[config.mk]
export PLATFORM = asap7
export DESIGN_NAME = standoff_round_ctrl
export DESIGN_NICKNAME = d
export VERILOG_FILES = /design/src/rtl/standoff_pkg.sv /design/src/rtl/standoff_timer.sv /design/src/rtl/standoff_round_ctrl.sv
export SDC_FILE = /design/constraint.sdc
export NUM_CORES = 1
export LEC_CHECK = 0
export CAP_MARGIN = 20
export CORE_AREA = 0.5 0.5 10.5 9.7
export CORNER = WC
export DETAILED_ROUTE_END_ITERATION = 8
export DIE_AREA = 0 0 11 10.2
export DONT_BUFFER_PORTS = 1
export GPL_TIMING_DRIVEN = 1
export PLACE_DENSITY_LB_ADDON = 0.12
export SYNTH_ARGS = -nofsm -noshare
export SYNTH_HDL_FRONTEND = slang
export SYNTH_SLANG_ARGS = --single-unit
[constraint.sdc]
# times in ps, capacitances in fF
create_clock -name clk -period 440 [get_ports clk]
set_input_delay 22 -clock clk [delete_from_list [all_inputs] [get_ports clk]]
set_output_delay 22 -clock clk [all_outputs]
set_load 2 [all_outputs]
[src/rtl/standoff_pkg.sv]
// Shared definitions for the standoff round controller: move codes, display glyphs,
// FSM states, winner codes and the pure round-resolution function.
package standoff_pkg;

    localparam logic [1:0] MV_NONE   = 2'd0;
    localparam logic [1:0] MV_DUCK   = 2'd1;
    localparam logic [1:0] MV_RELOAD = 2'd2;
    localparam logic [1:0] MV_SHOOT  = 2'd3;

    localparam logic [3:0] GLYPH_IDLE   = 4'd10;
    localparam logic [3:0] GLYPH_DUCK   = 4'd11;
    localparam logic [3:0] GLYPH_RELOAD = 4'd12;
    localparam logic [3:0] GLYPH_SHOOT  = 4'd13;
    localparam logic [3:0] GLYPH_PLAYER = 4'd14;

    localparam logic [1:0] WIN_NONE = 2'b00;
    localparam logic [1:0] WIN_P1   = 2'b01;
    localparam logic [1:0] WIN_P2   = 2'b10;
    localparam logic [1:0] WIN_DRAW = 2'b11;

    typedef enum logic [2:0] {IDLE, COLLECT, REVEAL, RESOLVE, OVER} state_t;

    typedef struct packed {
        logic [1:0] p1_lives;
        logic [1:0] p2_lives;
        logic       p1_ammo;
        logic       p2_ammo;
    } round_result_t;

    function automatic logic [3:0] move_glyph(input logic [1:0] mv);
        case (mv)
            MV_DUCK:   return GLYPH_DUCK;
            MV_RELOAD: return GLYPH_RELOAD;
            MV_SHOOT:  return GLYPH_SHOOT;
            default:   return GLYPH_IDLE;
        endcase
    endfunction

    // Both players are judged on pre-round ammo, so simultaneous hits both land.
    function automatic round_result_t resolve_round(
        input logic [1:0] m1, input logic [1:0] m2,
        input logic       a1, input logic       a2,
        input logic [1:0] l1, input logic [1:0] l2);
        round_result_t r;
        logic fire1, fire2, hit1, hit2;
        fire1 = (m1 == MV_SHOOT) && a1;
        fire2 = (m2 == MV_SHOOT) && a2;
        hit2  = fire1 && (m2 != MV_DUCK);
        hit1  = fire2 && (m1 != MV_DUCK);
        r.p1_lives = (hit1 && l1 != 2'd0) ? l1 - 2'd1 : l1;
        r.p2_lives = (hit2 && l2 != 2'd0) ? l2 - 2'd1 : l2;
        r.p1_ammo  = (m1 == MV_RELOAD) ? 1'b1 : (fire1 ? 1'b0 : a1);
        r.p2_ammo  = (m2 == MV_RELOAD) ? 1'b1 : (fire2 ? 1'b0 : a2);
        return r;
    endfunction

endpackage

[src/rtl/standoff_timer.sv]
// Loadable down-counter shared by the collect and reveal windows; done is high
// while enabled on the final count.
module standoff_timer (
    input  logic        clk,
    input  logic        rst_n,
    input  logic        clr,
    input  logic        en,
    input  logic [31:0] load_val,
    output logic        done
);

    logic [31:0] count;

    always_ff @(posedge clk or negedge rst_n) begin
        if (!rst_n)
            count <= '0;
        else if (clr)
            count <= load_val;
        else if (en && count != '0)
            count <= count - 32'd1;
    end

    assign done = en && (count == '0);

endmodule

[src/rtl/standoff_round_ctrl.sv]
// Round sequencer for the two-player standoff game: collects hidden moves, reveals
// them, resolves ammo and lives, and flags game over with a winner.
module standoff_round_ctrl
    import standoff_pkg::*;
#(
    parameter int INIT_LIVES    = 3,
    parameter int CHOICE_CYCLES = 300_000_000,
    parameter int REVEAL_CYCLES = 200_000_000
) (
    input  logic       clk,
    input  logic       rst_n,
    input  logic       start,
    input  logic       p1_valid,
    input  logic [1:0] p1_move,
    input  logic       p2_valid,
    input  logic [1:0] p2_move,
    output logic [3:0] p1_dchoice,
    output logic [3:0] p2_dchoice,
    output logic [1:0] p1lives,
    output logic [1:0] p2lives,
    output logic       game_over,
    output logic [1:0] winner
);

    localparam logic [1:0]  LIVES0      = 2'(INIT_LIVES);
    localparam logic [31:0] CHOICE_LOAD = 32'(CHOICE_CYCLES - 1);
    localparam logic [31:0] REVEAL_LOAD = 32'(REVEAL_CYCLES - 1);

    state_t        state, state_nxt;
    logic [1:0]    p1_mv, p2_mv, p1_mv_nxt, p2_mv_nxt;
    logic          p1_lock, p2_lock, p1_lock_nxt, p2_lock_nxt;
    logic          p1_ammo, p2_ammo, p1_ammo_nxt, p2_ammo_nxt;
    logic [3:0]    p1_dchoice_nxt, p2_dchoice_nxt;
    logic [1:0]    p1lives_nxt, p2lives_nxt, winner_nxt;
    logic          game_over_nxt;
    logic          p1_take, p2_take, timer_done, timer_clr;
    round_result_t res;

    // Only the first nonzero move of a round is taken for each player.
    assign p1_take = p1_valid && (p1_move != MV_NONE) && !p1_lock;
    assign p2_take = p2_valid && (p2_move != MV_NONE) && !p2_lock;
    assign res     = resolve_round(p1_mv, p2_mv, p1_ammo, p2_ammo, p1lives, p2lives);

    assign timer_clr = (state_nxt != state);

    standoff_timer u_timer (
        .clk      (clk),
        .rst_n    (rst_n),
        .clr      (timer_clr),
        .en       ((state == COLLECT) || (state == REVEAL)),
        .load_val ((state_nxt == REVEAL) ? REVEAL_LOAD : CHOICE_LOAD),
        .done     (timer_done)
    );

    always_ff @(posedge clk or negedge rst_n) begin
        if (!rst_n) begin
            state      <= IDLE;
            p1_mv      <= MV_NONE;
            p2_mv      <= MV_NONE;
            p1_lock    <= 1'b0;
            p2_lock    <= 1'b0;
            p1_ammo    <= 1'b0;
            p2_ammo    <= 1'b0;
            p1_dchoice <= GLYPH_IDLE;
            p2_dchoice <= GLYPH_IDLE;
            p1lives    <= LIVES0;
            p2lives    <= LIVES0;
            game_over  <= 1'b0;
            winner     <= WIN_NONE;
        end else begin
            state      <= state_nxt;
            p1_mv      <= p1_mv_nxt;
            p2_mv      <= p2_mv_nxt;
            p1_lock    <= p1_lock_nxt;
            p2_lock    <= p2_lock_nxt;
            p1_ammo    <= p1_ammo_nxt;
            p2_ammo    <= p2_ammo_nxt;
            p1_dchoice <= p1_dchoice_nxt;
            p2_dchoice <= p2_dchoice_nxt;
            p1lives    <= p1lives_nxt;
            p2lives    <= p2lives_nxt;
            game_over  <= game_over_nxt;
            winner     <= winner_nxt;
        end
    end

    always_comb begin
        state_nxt = state;
        case (state)
            IDLE, OVER: if (start) state_nxt = COLLECT;
            COLLECT: if (((p1_lock || p1_take) && (p2_lock || p2_take)) || timer_done)
                         state_nxt = REVEAL;
            REVEAL:  if (timer_done) state_nxt = RESOLVE;
            RESOLVE: state_nxt = (res.p1_lives == 2'd0 || res.p2_lives == 2'd0) ? OVER : COLLECT;
            default: state_nxt = IDLE;
        endcase
    end

    always_comb begin
        p1_mv_nxt      = p1_mv;
        p2_mv_nxt      = p2_mv;
        p1_lock_nxt    = p1_lock;
        p2_lock_nxt    = p2_lock;
        p1_ammo_nxt    = p1_ammo;
        p2_ammo_nxt    = p2_ammo;
        p1_dchoice_nxt = p1_dchoice;
        p2_dchoice_nxt = p2_dchoice;
        p1lives_nxt    = p1lives;
        p2lives_nxt    = p2lives;
        game_over_nxt  = game_over;
        winner_nxt     = winner;
        case (state)
            IDLE, OVER: begin
                if (start) begin
                    p1_mv_nxt      = MV_NONE;
                    p2_mv_nxt      = MV_NONE;
                    p1_lock_nxt    = 1'b0;
                    p2_lock_nxt    = 1'b0;
                    p1_ammo_nxt    = 1'b0;
                    p2_ammo_nxt    = 1'b0;
                    p1_dchoice_nxt = GLYPH_IDLE;
                    p2_dchoice_nxt = GLYPH_IDLE;
                    p1lives_nxt    = LIVES0;
                    p2lives_nxt    = LIVES0;
                    game_over_nxt  = 1'b0;
                    winner_nxt     = WIN_NONE;
                end
            end
            COLLECT: begin
                if (p1_take) begin
                    p1_lock_nxt = 1'b1;
                    p1_mv_nxt   = p1_move;
                end
                if (p2_take) begin
                    p2_lock_nxt = 1'b1;
                    p2_mv_nxt   = p2_move;
                end
                // Glyphs are registered on the way into REVEAL, including a last-cycle move.
                if (state_nxt == REVEAL) begin
                    p1_dchoice_nxt = move_glyph(p1_take ? p1_move : p1_mv);
                    p2_dchoice_nxt = move_glyph(p2_take ? p2_move : p2_mv);
                end
            end
            RESOLVE: begin
                p1_ammo_nxt = res.p1_ammo;
                p2_ammo_nxt = res.p2_ammo;
                p1lives_nxt = res.p1_lives;
                p2lives_nxt = res.p2_lives;
                if (state_nxt == OVER) begin
                    game_over_nxt = 1'b1;
                    winner_nxt    = {res.p1_lives == 2'd0, res.p2_lives == 2'd0};
                end else begin
                    p1_mv_nxt      = MV_NONE;
                    p2_mv_nxt      = MV_NONE;
                    p1_lock_nxt    = 1'b0;
                    p2_lock_nxt    = 1'b0;
                    p1_dchoice_nxt = GLYPH_IDLE;
                    p2_dchoice_nxt = GLYPH_IDLE;
                end
            end
            default: ;
        endcase
    end

endmodule

Yosys cells after proc, flatten, opt, wreduce, memory -nomap -nowiden. Index checks and enable logic that the tools add are counted.

Add/subtract/negate cells: 3. Mux-type cells: 43. Reductions and logical operators: 41. Equality and inequality tests: 27.

Operators by type and width (count): $mux W32 (2); $logic_not A32 Y1 (1); $reduce_bool A32 Y1 (1); $sub A32 B1 Y32 const B (1); $mux W29 (1); $pmux W4 S3 (2); $pmux W3 S3 (2); $eq A2 B2 Y1 const B (8); $mux W2 (8); $mux W4 (4); $logic_and A1 B1 Y1 (13); $mux W3 (4); $pmux W2 S2 (3); $pmux W2 S3 (2); $pmux W3 S4 (1); $reduce_and A3 Y1 (4); $reduce_and A4 Y1 (3); $reduce_bool A2 Y1 (6); $ne A2 B2 Y1 const B (5); $eq A3 B2 Y1 const B (3); $mux W1 (9); $eq A3 B3 Y1 const B (2); $ne A2 B1 Y1 const B (3); $ne A3 B3 Y1 const B (2); 13 further kinds (24).

Bits of input ports: 9. Output and inout bits: 15. Bits in registers: 58.

Logic depth before layout (Yosys ltp). Gate-level depths: netlist (run 1).

Depth in word-level cells: 12. Gate-level depth with buffers: 9. Mapped depth without buffers: 7.

Hierarchy. Synthesis (run 1) repeated with hierarchy kept, for this count alone.

Cell total of the unflattened synthesis: 458. Area total of the unflattened synthesis: 62.840 um^2.

By module, submodules not included: standoff_timer (instances 1, cells each 304, seq. area each 12.131 um^2, area an instance 42.078 um^2); standoff_round_ctrl (instances 1, cells each 154, seq. area each 9.098 um^2, area an instance 20.762 um^2).

Least setup slack after synthesis (run 1). No wires, ideal clock.

Path type: flip-flop to flip-flop. Start: register state[0]. End: register u_timer.count[14]. Arrival: 472.0 ps. Stages on the path, launching flop included: 10. Data required time: 404.3 ps. Library setup time: 35.7 ps. Slack: -67.8 ps. Cell sequence: DFFASRHQNx1 -> INVx1 -> AND3x1 -> INVx1 -> OR3x1 -> BUFx6f -> NAND3x2 -> AND2x2 -> BUFx3 -> AO221x1.

Word-level cells in the longest chain between the ends: 9. Elaborated cells between the ends (all ways): 19.

Ends and longest elaborated chain: start, declared (line standoff_round_ctrl.sv:29) `state_t state, state_nxt;`; start signal, assigned (line standoff_round_ctrl.sv:71) `state <= state_nxt;`; $eq A3 B1 Y1 or $eq A3 B2 Y1 (tied branches) (line standoff_round_ctrl.sv:50, standoff_round_ctrl.sv:89); $logic_or A1 B1 Y1 (line standoff_round_ctrl.sv:50) `.en ((state == COLLECT) || (state == REVEAL)),`; $logic_and A1 B1 Y1 (line standoff_timer.sv:23) `assign done = en && (count == '0);`; $logic_or A1 B1 Y1 (line standoff_round_ctrl.sv:91) `COLLECT: if (((p1_lock || p1_take) && (p2_lock || p2_take)) || timer_done)`; $mux W3 (line standoff_round_ctrl.sv:91); $pmux W3 S4 (line standoff_round_ctrl.sv:89) `case (state)`; $eq A3 B2 Y1 (line standoff_round_ctrl.sv:51) `.load_val ((state_nxt == REVEAL) ? REVEAL_LOAD : CHOICE_LOAD),`; $mux W29 (line standoff_round_ctrl.sv:51); $mux W32 (line standoff_timer.sv:17) `else if (clr)`; end signal, assigned (line standoff_timer.sv:18) `count <= load_val;`; end signal, assigned (line standoff_timer.sv:20) `count <= count - 32'd1;`; end, declared (line standoff_timer.sv:12) `logic [31:0] count;`.

Several ways; a longest one is shown, not always the timed one. A chain may end at the register's enable or synchronous reset.

Final worst setup path (run 1).
Start: register u_timer.count[22]. End: register u_timer.count[14].

Word-level cells in the longest chain between the ends: 8. Elaborated cells between the ends (all ways): 13.

Ends and longest elaborated chain (line): $logic_not A32 Y1 (standoff_timer.sv:23); $logic_and A1 B1 Y1 (standoff_timer.sv:23); $logic_or A1 B1 Y1 (standoff_round_ctrl.sv:91); $mux W3 (standoff_round_ctrl.sv:91); $pmux W3 S4 (standoff_round_ctrl.sv:89); $eq A3 B2 Y1 (standoff_round_ctrl.sv:51); $mux W29 (standoff_round_ctrl.sv:51); $mux W32 (standoff_timer.sv:17).

Several ways; a longest one is shown, not always the timed one.

==> summary.md, run 1 <==
| Metric | Value |
|---|---|
| Outcome | finished, violations left |
| Failing checks | negative setup slack |
| Post-synth design cell area | 47.0 um2 |
| First DRT Iteration DRCs | between 60 and 70 |
| First-pass GRT wire length | 1.55 mm |
| Number of instances in the synthesized netlist | approximately 320 |
| Critical Path Fanout Max | 5 |
| RSZ-0062 raised after global routing | yes |
| Number of endpoints failing setup at the final stage | 38 |
| Post-route DRC violation count | 0 |
| WL final | 947 um |
| Post-layout nets | between 500 and 600 |
| Maximum number of pins on one net before global-route repair | 57 |
| Share of post-route cells with drive strength above 1 | ~44% |
| Via-to-Cell Ratio | between 6 and 7 |
| Final-layout fill cell count | around 470 |
| Endpoint of the lowest-slack register-to-register path | u_timer.count[14] |
| Clock tree from TritonCTS | done |
| Cell taking the most area after synthesis | DFFASRHQNx1_ASAP7_75t_R |
| Clock latency at the later pin of the worst-skew pair | approximately 90 ps |
| Relative slew slack | between 60 and 70% |
| Total iterations of the first detailed-routing run | 4 |
| Period Utilization, post-route | 111% |
| Top_reg_cell synth | DFFASRHQNx1_ASAP7_75t_R |
| Endpoints failing hold | 0 |
| Static leakage | roughly 750 nW |
| Vias in the first global route | between 3000 and 4000 |
| Proportion of synthesized chip area in sequential cells | a little under half |
| Synthesized area divided by synthesized cell count | between 0.1 and 0.15 um2 |
| Critical Path Sink | u_timer.count[14] |
| Startpoint-to-endpoint class of the critical path | reg2reg |
| GRT overflow | 0 |
| Startpoint of the worst-slack reg-to-reg timing path | u_timer.count[22] |
| Final HPWL DP | 683 um |
| Arrival time worst endpoint | ~550 ps |
| Horizontal die dimension | approximately 11 um |
| Worst EP required | roughly 500 ps |
| Synth top cells by count | DFFASRHQNx1_ASAP7_75t_R (56), INVx1_ASAP7_75t_R (33), NAND2x1_ASAP7_75t_R (29), AND3x1_ASAP7_75t_R (28), AND2x2_ASAP7_75t_R (17) |
| Global-route usage over all layers | 10.8% |
| VDD IR max | 3.06 mV |
| CTS Root Buffer Type | BUFx2_ASAP7_75t_R |
| Yosys Warn Count | 1 |
| Number of distinct library cell variants in the gate-level netlist after synthesis | 31 |
| Cts bufs inserted | 5 |
| Minimum clock period | ~500 ps |
| Synth top area cells | DFFASRHQNx1_ASAP7_75t_R (45%), NAND2x1_ASAP7_75t_R (5.4%), AND3x1_ASAP7_75t_R (5.2%) |
| Std-Cell Core Area | around 90 um2 |
| Area added between synthesis and finish | 35.5% |
| Antenna diode count | 0 |
| Cell-by-cell trace of the critical path | AND4x1 > AND3x4 > AND4x1 > BUFx2 > OAI21x1 > AND3x2 > BUFx6f > AND3x1 > AO221x1 |
| Launching element type of the critical path | register |
| FF/Latch Area | 21.2 um2 |
| Worst setup startpoint | u_timer.count[22] |
| Wire length per cell | around 1.7 um |
| Slack of the critical path | -47.4 ps |
| P per Cell Area | 8390 mW/mm2 |
| Hold WC Path Type | in2async |
| Die outline area | around 110 um2 |
| Vias after detailed routing | between 3000 and 4000 |
| Count of max-cap constraint violations | 0 |
| Transition at the pin with the smallest max-transition slack | 122 ps |
| Initial standard-cell utilization of the core | 53.1% |
| Y dimension of the die | 10.2 um |
| Power consumption | between 500 and 600 uW |
| I/O pin total | 24 |
| Dominant cell by count in the synthesized netlist | DFFASRHQNx1_ASAP7_75t_R |
| Max Clock Freq | ~2100 MHz |
| Register-to-register path setup slack | -47 ps |
| Slowest cell on the critical path | DFFASRHQNx1_ASAP7_75t_R |
| Final worst clock skew | just under 10 ps |
| Largest stage delay on the critical path | 113 ps |
| Most common cell type on the critical path | AND4x1_ASAP7_75t_R |
| Post-synthesis sequential element count | 56 |
| Row cnt | 33 |
| Routability cong. | between 0.5 and 0.6 |
| Total number of H-tree levels | 2 |
| Area taken by multi-input logic gates | 24.3 um2 |
| Core occupancy in the finished layout | 71.9% |
| R2R cell count | 9 |
| Clock Sink Count | 56 |
| Routed Antenna Nets | 0 |
| Category of the worst setup path capture point | register |
| Count of final max-slew check failures | 0 |
| I/O Buffers | 0 |
| Clock transition at path regs | ~72 ps |
| Share of Yosys cell area claimed by the top area cell type | a little under half |
| Share of synthesized registers carrying an async set or reset | 100% |
| Bufs on Longest Clock Path | 2 |
through the flow:
step	setup TNS, ps	instances	cell area [um2]	setup slack (ps)	hold slack [ps]
5_1_grt	-1646	560	63.7	-55.8	3.25
4_1_cts	-1119	552	62.9	-40.9	6.22
2_1_floorplan	-997	374	51.0	-49.9	-20.8
3_3_place_gp	-602	509	58.1	-26.7	-13.2
3_5_place_dp	-784	509	58.1	-36.9	-10.6
6_report	-1177	560	63.7	-47.4	7.76
cells by family after synthesis:
group           Yosys count  synth area share [%]
xor+xnor                 21                  7.17
simple gates            126                  26.1
other cells               1                0.0931
flops                    56                  45.2
buf+inv                  51                  6.42
compound gates           62                  15.1
worst min-delay path by stage:
| stage | from | end |
|---|---|---|
| floorplan | rst_n | p1_dchoice[1] |
| global placement | rst_n | p1_dchoice[1] |
| detailed placement | rst_n | p1_dchoice[1] |
| CTS | p2_valid | p2_lock |
| global route | p1_move[0] | p1_mv[0] |
| finish | rst_n | u_timer.count[12] |
final cells by class:
class                      instances  share of cell area, %
sequential                        56                   33.3
timing repair buffer             130                   17.7
multi-input combinational        209                   38.1
inverter                          33                   2.29
clock buffer                       8                   1.49
tie                               58                   3.98
tap                               66                   3.02
cell usage in the layout, fill, tap and decap left out, types with 4 or more instances in the layout:
master / count
AND4x1_ASAP7_75t_R: 15
AO21x1_ASAP7_75t_R: 12
AND5x2_ASAP7_75t_R: 4
BUFx2_ASAP7_75t_R: 108
AOI21x1_ASAP7_75t_R: 9
NOR2x1_ASAP7_75t_R: 9
OAI21x1_ASAP7_75t_R: 7
BUFx3_ASAP7_75t_R: 9
NAND2x2_ASAP7_75t_R: 13
AND3x1_ASAP7_75t_R: 28
XNOR2x2_ASAP7_75t_R: 11
OA211x2_ASAP7_75t_R: 5
XOR2x2_ASAP7_75t_R: 10
TIEHIx1_ASAP7_75t_R: 58
NAND2x1_ASAP7_75t_R: 16
OR3x1_ASAP7_75t_R: 12
AND2x2_ASAP7_75t_R: 13
OAI22x1_ASAP7_75t_R: 6
DFFASRHQNx1_ASAP7_75t_R: 56
BUFx6f_ASAP7_75t_R: 12
INVx1_ASAP7_75t_R: 32
AO32x1_ASAP7_75t_R: 6
OA21x2_ASAP7_75t_R: 9
flip-flops by register name, summed over array words and instances (netlist names):
| name | count |
|---|---|
| winner | 2 |
| p1_mv | 2 |
| p1_dchoice | 3 |
| state | 3 |
| p1lives | 2 |
| p2_dchoice | 3 |
| p1_lock | 1 |
| p2_mv | 2 |
| p1_ammo | 1 |
| p2_lock | 1 |
| p2_ammo | 1 |
| p2lives | 2 |
| u_timer.count | 32 |
| game_over | 1 |
layer usage:
layer | track usage (%) | vias up | wire (um)
M1 | - | 1386 | -
M2 | 25.4 | 2020 | 365
M3 | 22.5 | 200 | 484
M4 | 2.49 | 27 | 76
M5 | 2.24 | 0 | 21
M6 | 0 | 0 | 0
M7 | 0 | - | 0
critical path, delay by kind of cell, from the launching register on:
| family | cells | cell delay (ps) |
|---|---|---|
| buffers and inverters | 2 | 64 |
| flip-flops | 1 | 113 |
| AND/OR/NAND/NOR | 5 | 211 |
| AO/OA/AOI/OAI | 2 | 70 |
repair_timing:
action | 4_1_cts | 5_1_grt
pin swaps | 19 | 3
setup buffers | 14 | 8
endpoints found under the setup margin | 39 | 44
hold buffers | 21 | 0
endpoints found under the hold margin | 73 | 0
report_power, final:
part	internal (mW)	switching [mW]	leakage, nW
sequential	0.127	0.0123	135
clock	0.0302	0.0350	16.5
combinational	0.162	0.167	603
No activity file was read; power rests on OpenSTA's default activity.
==> inputs of run 2 (changes only) <==
- ABC_AREA: unset -> 1
- CORE_AREA: 0.5 0.5 10.5 9.7 -> 0.5 0.5 10.7 9.9
- DIE_AREA: 0 0 11 10.2 -> 0 0 11.2 10.4
==> run 2 against run 1 <==
The run still ends with negative setup slack unresolved; clock skew increased by 2.5 ps; setup slack got worse by 9.6 ps; area after synthesis grew 4.9%; utilization decreased by 1.5 points; clock-buffer cell count unchanged; clock power up 2%; hold slack lost 3.2 ps; via count up 0.61%; critical path type unchanged.
==> summary.md, run 2 <==
| Metric | Value |
|---|---|
| Worst setup startpoint | u_timer.count[13] (was u_timer.count[22]) |
| Maximum number of pins on one net before global-route repair | 57 (unchanged) |
| Final worst clock skew | 12.4 ps (was 9.94 ps) |
| Post-route DRC violation count | 0 (unchanged) |
| Horizontal die dimension | 11.2 um (was 11 um) |
| Share of synthesized registers carrying an async set or reset | 100% (unchanged) |
| Register bank with the most flops | u_timer.count (unchanged) |
| Cts bufs inserted | 5 (unchanged) |
| Category of the worst setup path capture point | register (unchanged) |
| Antenna diode count | 0 (unchanged) |
| Critical Path Fanout Max | 6 (was 5) |
| Endpoint of the lowest-slack register-to-register path | u_timer.count[19] (was u_timer.count[14]) |
| Proportion of synthesized chip area in sequential cells | 43.0% (was 45.2%) |
| Final HPWL DP | 656 um (was 683 um) |
| Clock latency at the later pin of the worst-skew pair | 90 ps (about the same) |
| Die outline area | 116 um2 (was 112 um2) |
| Period Utilization, post-route | 113% (was 111%) |
| Synthesized area divided by synthesized cell count | 0.136 um2 (was 0.148 um2) |
| Share of post-route cells with drive strength above 1 | 38.7% (was 44.1%) |
| Minimum clock period | 497 ps (was 487 ps) |
| Row cnt | 34 (was 33) |
| Most frequent standard cell in the layout excluding fill and tap cells | BUFx2_ASAP7_75t_R (unchanged) |
| Clock tree from TritonCTS | done (unchanged) |
| Total iterations of the first detailed-routing run | 2 (was 4) |
| Slowest cell on the critical path | DFFASRHQNx1_ASAP7_75t_R (unchanged) |
| Post-synthesis sequential element count | 56 (unchanged) |
| Min-Delay Startpoint | start |
| Y dimension of the die | 10.4 um (was 10.2 um) |
| Dominant cell by count in the synthesized netlist | DFFASRHQNx1_ASAP7_75t_R (unchanged) |
| Area added between synthesis and finish | 33.0% (was 35.5%) |
| Number of instances in the synthesized netlist | 363 (was 317) |
| Routed Antenna Nets | 0 (unchanged) |
| Initial standard-cell utilization of the core | 52.9% (was 53.1%) |
| WL final | 896 um (was 947 um) |
| Power consumption | 555 uW (was 535 uW) |
| Main combinational cell family by area after synthesis | simple AND/OR/NAND/NOR gates (unchanged) |
| Post-layout nets | 556 (was 502) |
| Failing checks | negative setup slack (unchanged) |
| Area share of fa/ha/maj cells after synthesis | 0% (unchanged) |
| Synth top cells by count | DFFASRHQNx1_ASAP7_75t_R (56), INVx1_ASAP7_75t_R (54), NOR2x1_ASAP7_75t_R (44), NAND2x1_ASAP7_75t_R (42), OAI21x1_ASAP7_75t_R (20) (was DFFASRHQNx1_ASAP7_75t_R (56), INVx1_ASAP7_75t_R (33), NAND2x1_ASAP7_75t_R (29), AND3x1_ASAP7_75t_R (28), AND2x2_ASAP7_75t_R (17)) |
| Fraction of the mapped netlist area in simple logic gates | 29.0% (was 26.1%) |
| Wire length per cell | 1.45 um (was 1.69 um) |
| Launching element type of the critical path | register (unchanged) |
| Compound-cell area share of the yosys netlist | 17.3% (was 15.1%) |
| Routability cong. | 0.557 (was 0.547) |
| Placed cells | 570 (was 509) |
| VDD IR max | 3.24 mV (was 3.06 mV) |
| Largest stage delay on the critical path | 114 ps (was 113 ps) |
| Area taken by multi-input logic gates | 25.1 um2 (was 24.3 um2) |
| CTS Root Buffer Type | BUFx2_ASAP7_75t_R (unchanged) |
| Routed length on M3 | 455 um (was 484 um) |
| P per Cell Area | 8460 mW/mm2 (was 8390 mW/mm2) |
| Arrival time worst endpoint | 558 ps (was 550 ps) |
| Worst EP required | 501 ps (was 502 ps) |
| Hold WC Path Type | in2reg (was in2async) |
| Depth of the worst hold-timing path | 5 |
| Area share of xor/xnor cells in the synthesized design | 3.58% (was 7.17%) |
| Relative slew slack | 62.7% (was 61.8%) |
| Total number of H-tree levels | 2 (unchanged) |
| Top_reg_cell synth | DFFASRHQNx1_ASAP7_75t_R (unchanged) |
| Bufs on Longest Clock Path | 2 (unchanged) |
| Endpoints failing hold | 0 (unchanged) |
| Most common cell type on the critical path | NOR2x1_ASAP7_75t_R (was AND4x1_ASAP7_75t_R) |
| Clock transition at path regs | 78 ps (was 72 ps) |
| Std-Cell Core Area | 93.2 um2 (was 88.5 um2) |
| Global-route usage over all layers | 9.90% (was 10.8%) |
| Count of placed standard cells in the final layout, fillers left out | 616 (was 560) |
| Number of distinct library cell variants in the gate-level netlist after synthesis | 29 (was 31) |
| I/O pin total | 24 (unchanged) |
| Cell taking the most area after synthesis | DFFASRHQNx1_ASAP7_75t_R (unchanged) |
| Number of flip-flops under the largest register name | 32 (unchanged) |
| Clock Sink Count | 56 (unchanged) |
| Count of final max-slew check failures | 0 (unchanged) |
| Vias after detailed routing | 3655 (was 3633) |
| End of the worst hold path | u_timer.count[31] |
| Number of endpoints failing setup at the final stage | 39 (was 38) |
| Slack of the critical path | -57.0 ps (was -47.4 ps) |
| Synth top area cells | DFFASRHQNx1_ASAP7_75t_R (43%), NOR2x1_ASAP7_75t_R (7.8%), NAND2x1_ASAP7_75t_R (7.4%) (was DFFASRHQNx1_ASAP7_75t_R (45%), NAND2x1_ASAP7_75t_R (5.4%), AND3x1_ASAP7_75t_R (5.2%)) |
| Yosys Warn Count | 1 (unchanged) |
| Cell-by-cell trace of the critical path | NAND2x1 > NOR2x1 > NAND2x2 > NOR2x2 > NAND2x1 > OAI21x1 > NOR2x1 > NOR2x1 > AOI21x1 > BUFx6f > BUFx6f > OAI21x1 > AOI21x1 (was AND4x1 > AND3x4 > AND4x1 > BUFx2 > OAI21x1 > AND3x2 > BUFx6f > AND3x1 > AO221x1) |
| Startpoint-to-endpoint class of the critical path | reg2reg (unchanged) |
| Register-to-register path setup slack | -57 ps (was -47 ps) |
| Static leakage | 750 nW (was 754 nW) |
| RSZ-0062 raised after global routing | yes (unchanged) |
| Transition at the pin with the smallest max-transition slack | 119 ps (was 122 ps) |
| R2R cell count | 13 (was 9) |
| Post-synth design cell area | 49.3 um2 (was 47.0 um2) |
| Most frequent cells in the layout | BUFx2_ASAP7_75t_R (110), TIEHIx1_ASAP7_75t_R (58), DFFASRHQNx1_ASAP7_75t_R (56) (was BUFx2_ASAP7_75t_R (108), TIEHIx1_ASAP7_75t_R (58), DFFASRHQNx1_ASAP7_75t_R (56)) |
| Vias in the first global route | 3492 (was 3415) |
| Count of max-cap constraint violations | 0 (unchanged) |
| First-pass GRT wire length | 1.51 mm (was 1.55 mm) |
| Via-to-Cell Ratio | 5.93 (was 6.49) |
| Max Clock Freq | 2010 MHz (was 2050 MHz) |
| First DRT Iteration DRCs | 96 (was 69) |
| Startpoint of the worst-slack reg-to-reg timing path | u_timer.count[13] (was u_timer.count[22]) |
| FF/Latch Area | 21.2 um2 (unchanged) |
| I/O Buffers | 0 (unchanged) |
| Final-layout fill cell count | 504 (was 468) |
| M4 Wirelength | 68 um (was 76 um) |
| DRT M2 WL | 356 um (was 365 um) |
| Outcome | finished, violations left (unchanged) |
| Share of Yosys cell area claimed by the top area cell type | 43.0% (was 45.2%) |
| GRT overflow | 0 (unchanged) |
[run 2: changes by cell type after synthesis, sizes merged, moves of 5 or more]
| cell | change |
|---|---|
| NOR2 | +37 |
| INV | +22 |
| AND3 | -17 |
| NAND2 | +17 |
| AND4 | -16 |
| OAI21 | +13 |
| XNOR2 | -8 |
| AND5 | -7 |
| NAND3 | +7 |
| OA21 | +7 |
| AO21 | +6 |
| OAI22 | -6 |
| AOI21 | +5 |
| BUF | -5 |
[run 2: critical path, delay by kind of cell, from the launching register on]
kind                   cells  cell delay, ps
AND/OR/NAND/NOR            7             194
buffers and inverters      2              68
flip-flops                 1             114
AO/OA/AOI/OAI              4              88
[run 2: repair_timing]
| item | CTS | global route |
|---|---|---|
| endpoints found under the setup margin | 43 | 46 |
| hold buffers | 21 | 1 |
| setup buffers | 8 | 8 |
| cloned | 1 | 0 |
| pin swaps | 20 | 9 |
| endpoints found under the hold margin | 72 | 1 |
[run 2: layout make-up]
| class | count | area share, % |
|---|---|---|
| Timing Repair Buffer | 133 | 17.1 |
| Sequential cell | 56 | 32.4 |
| Multi-Input combinational cell | 238 | 38.3 |
| Clock buffer | 8 | 1.44 |
| Inverter | 55 | 3.96 |
| Tie cell | 58 | 3.87 |
| Tap cell | 68 | 3.02 |
[run 2: metal layers]
layer	GRT usage, %	part of all wire (%)	up-vias
M1	-	-	1462
M6	0	0	0
M5	1.85	1.8	0
M2	24.5	40	2011
M3	20.0	51	161
M7	0	0	-
M4	2.20	7.6	21
[run 2: cells by family after synthesis]
| group | Yosys count |
|---|---|
| AO/OA/AOI/OAI | 79 |
| XOR/XNOR | 11 |
| buffers and inverters | 68 |
| AND/OR/NAND/NOR | 148 |
| flip-flops | 56 |
| other | 1 |
[run 2: report_power, final]
part           switching [mW]  internal [mW]  leakage, nW
clock                  0.0360         0.0302         16.5
sequential             0.0161          0.133          135
combinational           0.173          0.166          598
[run 2: through the flow]
stage / hold slack (ps) / worst slack [ps] / instance area (um2) / utilization (%) / setup TNS (ps)
global route: 0.685 / -74.2 / 65.6 / 70.4 / -2298
floorplan: -20.8 / -70.0 / 52.0 / - / -1576
detailed placement: -17.1 / -54.9 / 60.4 / 64.8 / -1463
global placement: -17.8 / -45.2 / 60.4 / 64.8 / -1125
finish: 4.56 / -57.0 / 65.6 / 70.4 / -1678
CTS: 1.02 / -56.3 / 64.6 / 69.4 / -1582
[run 2: worst max-delay path by stage]
stage	endpoint
floorplan	u_timer.count[27]
global placement	u_timer.count[19]
CTS	u_timer.count[14]
global route	u_timer.count[17]
finish	u_timer.count[19]
detailed placement	u_timer.count[19]
==> inputs of run 3 (changes only) <==
- MAX_ROUTING_LAYER: unset -> M5
==> run 3 against run 2 <==
The flow still finishes with violations (negative setup slack); final area grew 0.76%; critical endpoint is now u_timer.count[20]; clock skew shrank 0.25 ps; via count grew 1.9%; clock power is essentially flat; final cell count grew 1.6%; combinational power shrank 2%.
==> summary.md, run 3 (same netlist as run 2, synthesis figures left out) <==
| Metric | Value |
|---|---|
| Outcome | finished, violations left (unchanged) |
| Failing checks | negative setup slack (unchanged) |
| First-pass GRT wire length | 1.52 mm (was 1.51 mm) |
| Placed cells | 570 (unchanged) |
| Wire length per cell | 1.45 um (about the same) |
| Number of endpoints failing setup at the final stage | 40 (was 39) |
| Slowest cell on the critical path | DFFASRHQNx1_ASAP7_75t_R (unchanged) |
| Count of final max-slew check failures | 0 (unchanged) |
| Startpoint-to-endpoint class of the critical path | reg2reg (unchanged) |
| Std-Cell Core Area | 93.2 um2 (unchanged) |
| Horizontal die dimension | 11.2 um (unchanged) |
| Vias in the first global route | 3496 (was 3492) |
| Most frequent standard cell in the layout excluding fill and tap cells | BUFx2_ASAP7_75t_R (unchanged) |
| First DRT Iteration DRCs | 86 (was 96) |
| Static leakage | 755 nW (was 750 nW) |
| Endpoints failing hold | 0 (unchanged) |
| Y dimension of the die | 10.4 um (unchanged) |
| Clock Sink Count | 56 (unchanged) |
| Max Clock Freq | 1970 MHz (was 2010 MHz) |
| Register bank with the most flops | u_timer.count (unchanged) |
| Total number of H-tree levels | 2 (unchanged) |
| Routed length on M3 | 452 um (was 455 um) |
| CTS Root Buffer Type | BUFx2_ASAP7_75t_R (unchanged) |
| Worst EP required | 502 ps (was 501 ps) |
| Post-route DRC violation count | 0 (unchanged) |
| Top Family by Delay on Critical Path | simple AND/OR/NAND/NOR gates (unchanged) |
| DRT M2 WL | 368 um (was 356 um) |
| Clock latency at the later pin of the worst-skew pair | 90 ps (about the same) |
| Final worst clock skew | 12.2 ps (was 12.4 ps) |
| Arrival time worst endpoint | 570 ps (was 558 ps) |
| Sum of negative setup slack | -1758 ps (was -1678 ps) |
| I/O Buffers | 0 (unchanged) |
| Maximum number of pins on one net before global-route repair | 57 (unchanged) |
| Number of flip-flops under the largest register name | 32 (unchanged) |
| Hold WC Path Type | in2reg (unchanged) |
| Clock transition at path regs | 77 ps (was 78 ps) |
| Routed Antenna Nets | 0 (unchanged) |
| Bufs on Longest Clock Path | 2 (unchanged) |
| P per Cell Area | 8290 mW/mm2 (was 8460 mW/mm2) |
| Count of buffer and inverter cells on the critical path | 2 (unchanged) |
| Minimum clock period | 508 ps (was 497 ps) |
| Global-route usage over all layers | 12.9% (was 9.90%) |
| Transition at the pin with the smallest max-transition slack | 164 ps (was 119 ps) |
| Initial standard-cell utilization of the core | 52.9% (unchanged) |
| Cts bufs inserted | 5 (unchanged) |
| Power consumption | 548 uW (was 555 uW) |
| GRT overflow | 0 (unchanged) |
| Count of max-cap constraint violations | 0 (unchanged) |
| Routability cong. | 0.597 (was 0.557) |
| Period Utilization, post-route | 115% (was 113%) |
| Die outline area | 116 um2 (unchanged) |
| Most frequent cells in the layout | BUFx2_ASAP7_75t_R (115), TIEHIx1_ASAP7_75t_R (58), DFFASRHQNx1_ASAP7_75t_R (56) (was BUFx2_ASAP7_75t_R (110), TIEHIx1_ASAP7_75t_R (58), DFFASRHQNx1_ASAP7_75t_R (56)) |
| RSZ-0062 raised after global routing | yes (unchanged) |
| Area added between synthesis and finish | 34.0% (was 33.0%) |
| Antenna diode count | 0 (unchanged) |
| Final HPWL DP | 655 um (was 656 um) |
| WL final | 907 um (was 896 um) |
| Largest stage delay on the critical path | 114 ps (about the same) |
| Clock tree from TritonCTS | done (unchanged) |
| Via-to-Cell Ratio | 5.95 (was 5.93) |
| Cell-by-cell trace of the critical path | NAND2x1 > NOR2x1 > NAND2x1 > NOR2x1 > NAND2x1 > OAI21x1 > NOR2x1 > NOR2x1 > AOI21x1 > BUFx6f > BUFx6f > OA21x2 (was NAND2x1 > NOR2x1 > NAND2x2 > NOR2x2 > NAND2x1 > OAI21x1 > NOR2x1 > NOR2x1 > AOI21x1 > BUFx6f > BUFx6f > OAI21x1 > AOI21x1) |
| Critical Path Fanout Max | 6 (unchanged) |
| Most common cell type on the critical path | NOR2x1_ASAP7_75t_R (unchanged) |
| Count of placed standard cells in the final layout, fillers left out | 626 (was 616) |
| Share of post-route cells with drive strength above 1 | 39.8% (was 38.7%) |
| Row cnt | 34 (unchanged) |
| Vias after detailed routing | 3723 (was 3655) |
| Post-layout nets | 566 (was 556) |
| Category of the worst setup path capture point | register (unchanged) |
| Slack of the critical path | -67.9 ps (was -57.0 ps) |
| VDD IR max | 3.30 mV (was 3.24 mV) |
| Relative slew slack | 48.7% (was 62.7%) |
| M4 Wirelength | 64 um (was 68 um) |
| Total iterations of the first detailed-routing run | 4 (was 2) |
| Launching element type of the critical path | register (unchanged) |
| I/O pin total | 24 (unchanged) |
==> run 3: cell count changes in the layout (fill, tap and decap cells not counted), sizes merged <==
cell	change
BUF	+10
==> run 3: worst paths after layout <==
kind | start | end | slack, ps | cells after the start
min in group asynchronous | rst_n | p1_dchoice[0] | 22 | 5
max | u_timer.count[21] | u_timer.count[20] | -68 | 12
min reg2reg | p2_dchoice[1] | p2_dchoice[1] | 84 | 1
max reg2reg | u_timer.count[21] | u_timer.count[20] | -68 | 12
max in group asynchronous | rst_n | p1lives[1] | 318 | 5
min | p2_move[0] | p2_lock | 4 | 5
==> run 3: tightest hold or removal path: cells and delay by family <==
kind	cells	cell delay (ps)
buffers and inverters	2	52
AOI/OAI and AO/OA	3	58
==> run 3: per-layer routing <==
| layer | global-route usage (%) | vias to the layer above | share of wire, % |
|---|---|---|---|
| M7 | - | - | 0 |
| M6 | - | 0 | 0 |
| M5 | 2.03 | 0 | 2.4 |
| M4 | 1.78 | 25 | 7.1 |
| M3 | 20.0 | 165 | 50 |
| M2 | 24.6 | 2052 | 41 |
| M1 | - | 1481 | - |
==> run 3: stage by stage <==
stage	hold WS, ps	area [um2]	util (%)	worst slack (ps)
after floorplan	-20.8	52.0	-	-70.0
after global placement	-17.7	60.4	64.8	-45.5
after detailed placement	-17.4	60.4	64.8	-53.4
after CTS	2.21	64.5	69.2	-58.2
after global routing	0.324	66.1	70.9	-87.2
final	4.20	66.1	70.9	-67.9
==> run 3: report_power, final <==
| group | leakage (nW) | switching, mW | total (mW) | internal [mW] |
|---|---|---|---|---|
| combinational | 603 | 0.172 | 0.332 | 0.160 |
| sequential | 135 | 0.0158 | 0.149 | 0.133 |
| clock | 16.5 | 0.0361 | 0.0663 | 0.0302 |
| total | 755 | 0.224 | 0.548 | 0.323 |
==> run 3: what timing repair did <==
action,CTS,global route
setup buffers,10,15
pin swaps,15,15
hold buffers,22,1
endpoints found under the hold margin,72,9
gates cloned,1,0
endpoints found under the setup margin,43,46
==> run 3: area by class of cell <==
cell class | count | area (um2)
Tap cell | 68 | 1.98
Sequential cell | 56 | 21.2
Tie cell | 58 | 2.54
Timing Repair Buffer | 143 | 11.6
Inverter | 55 | 2.62
Fill cell | 503 | 27.1
Multi-Input combinational cell | 238 | 25.2
Clock buffer | 8 | 0.948
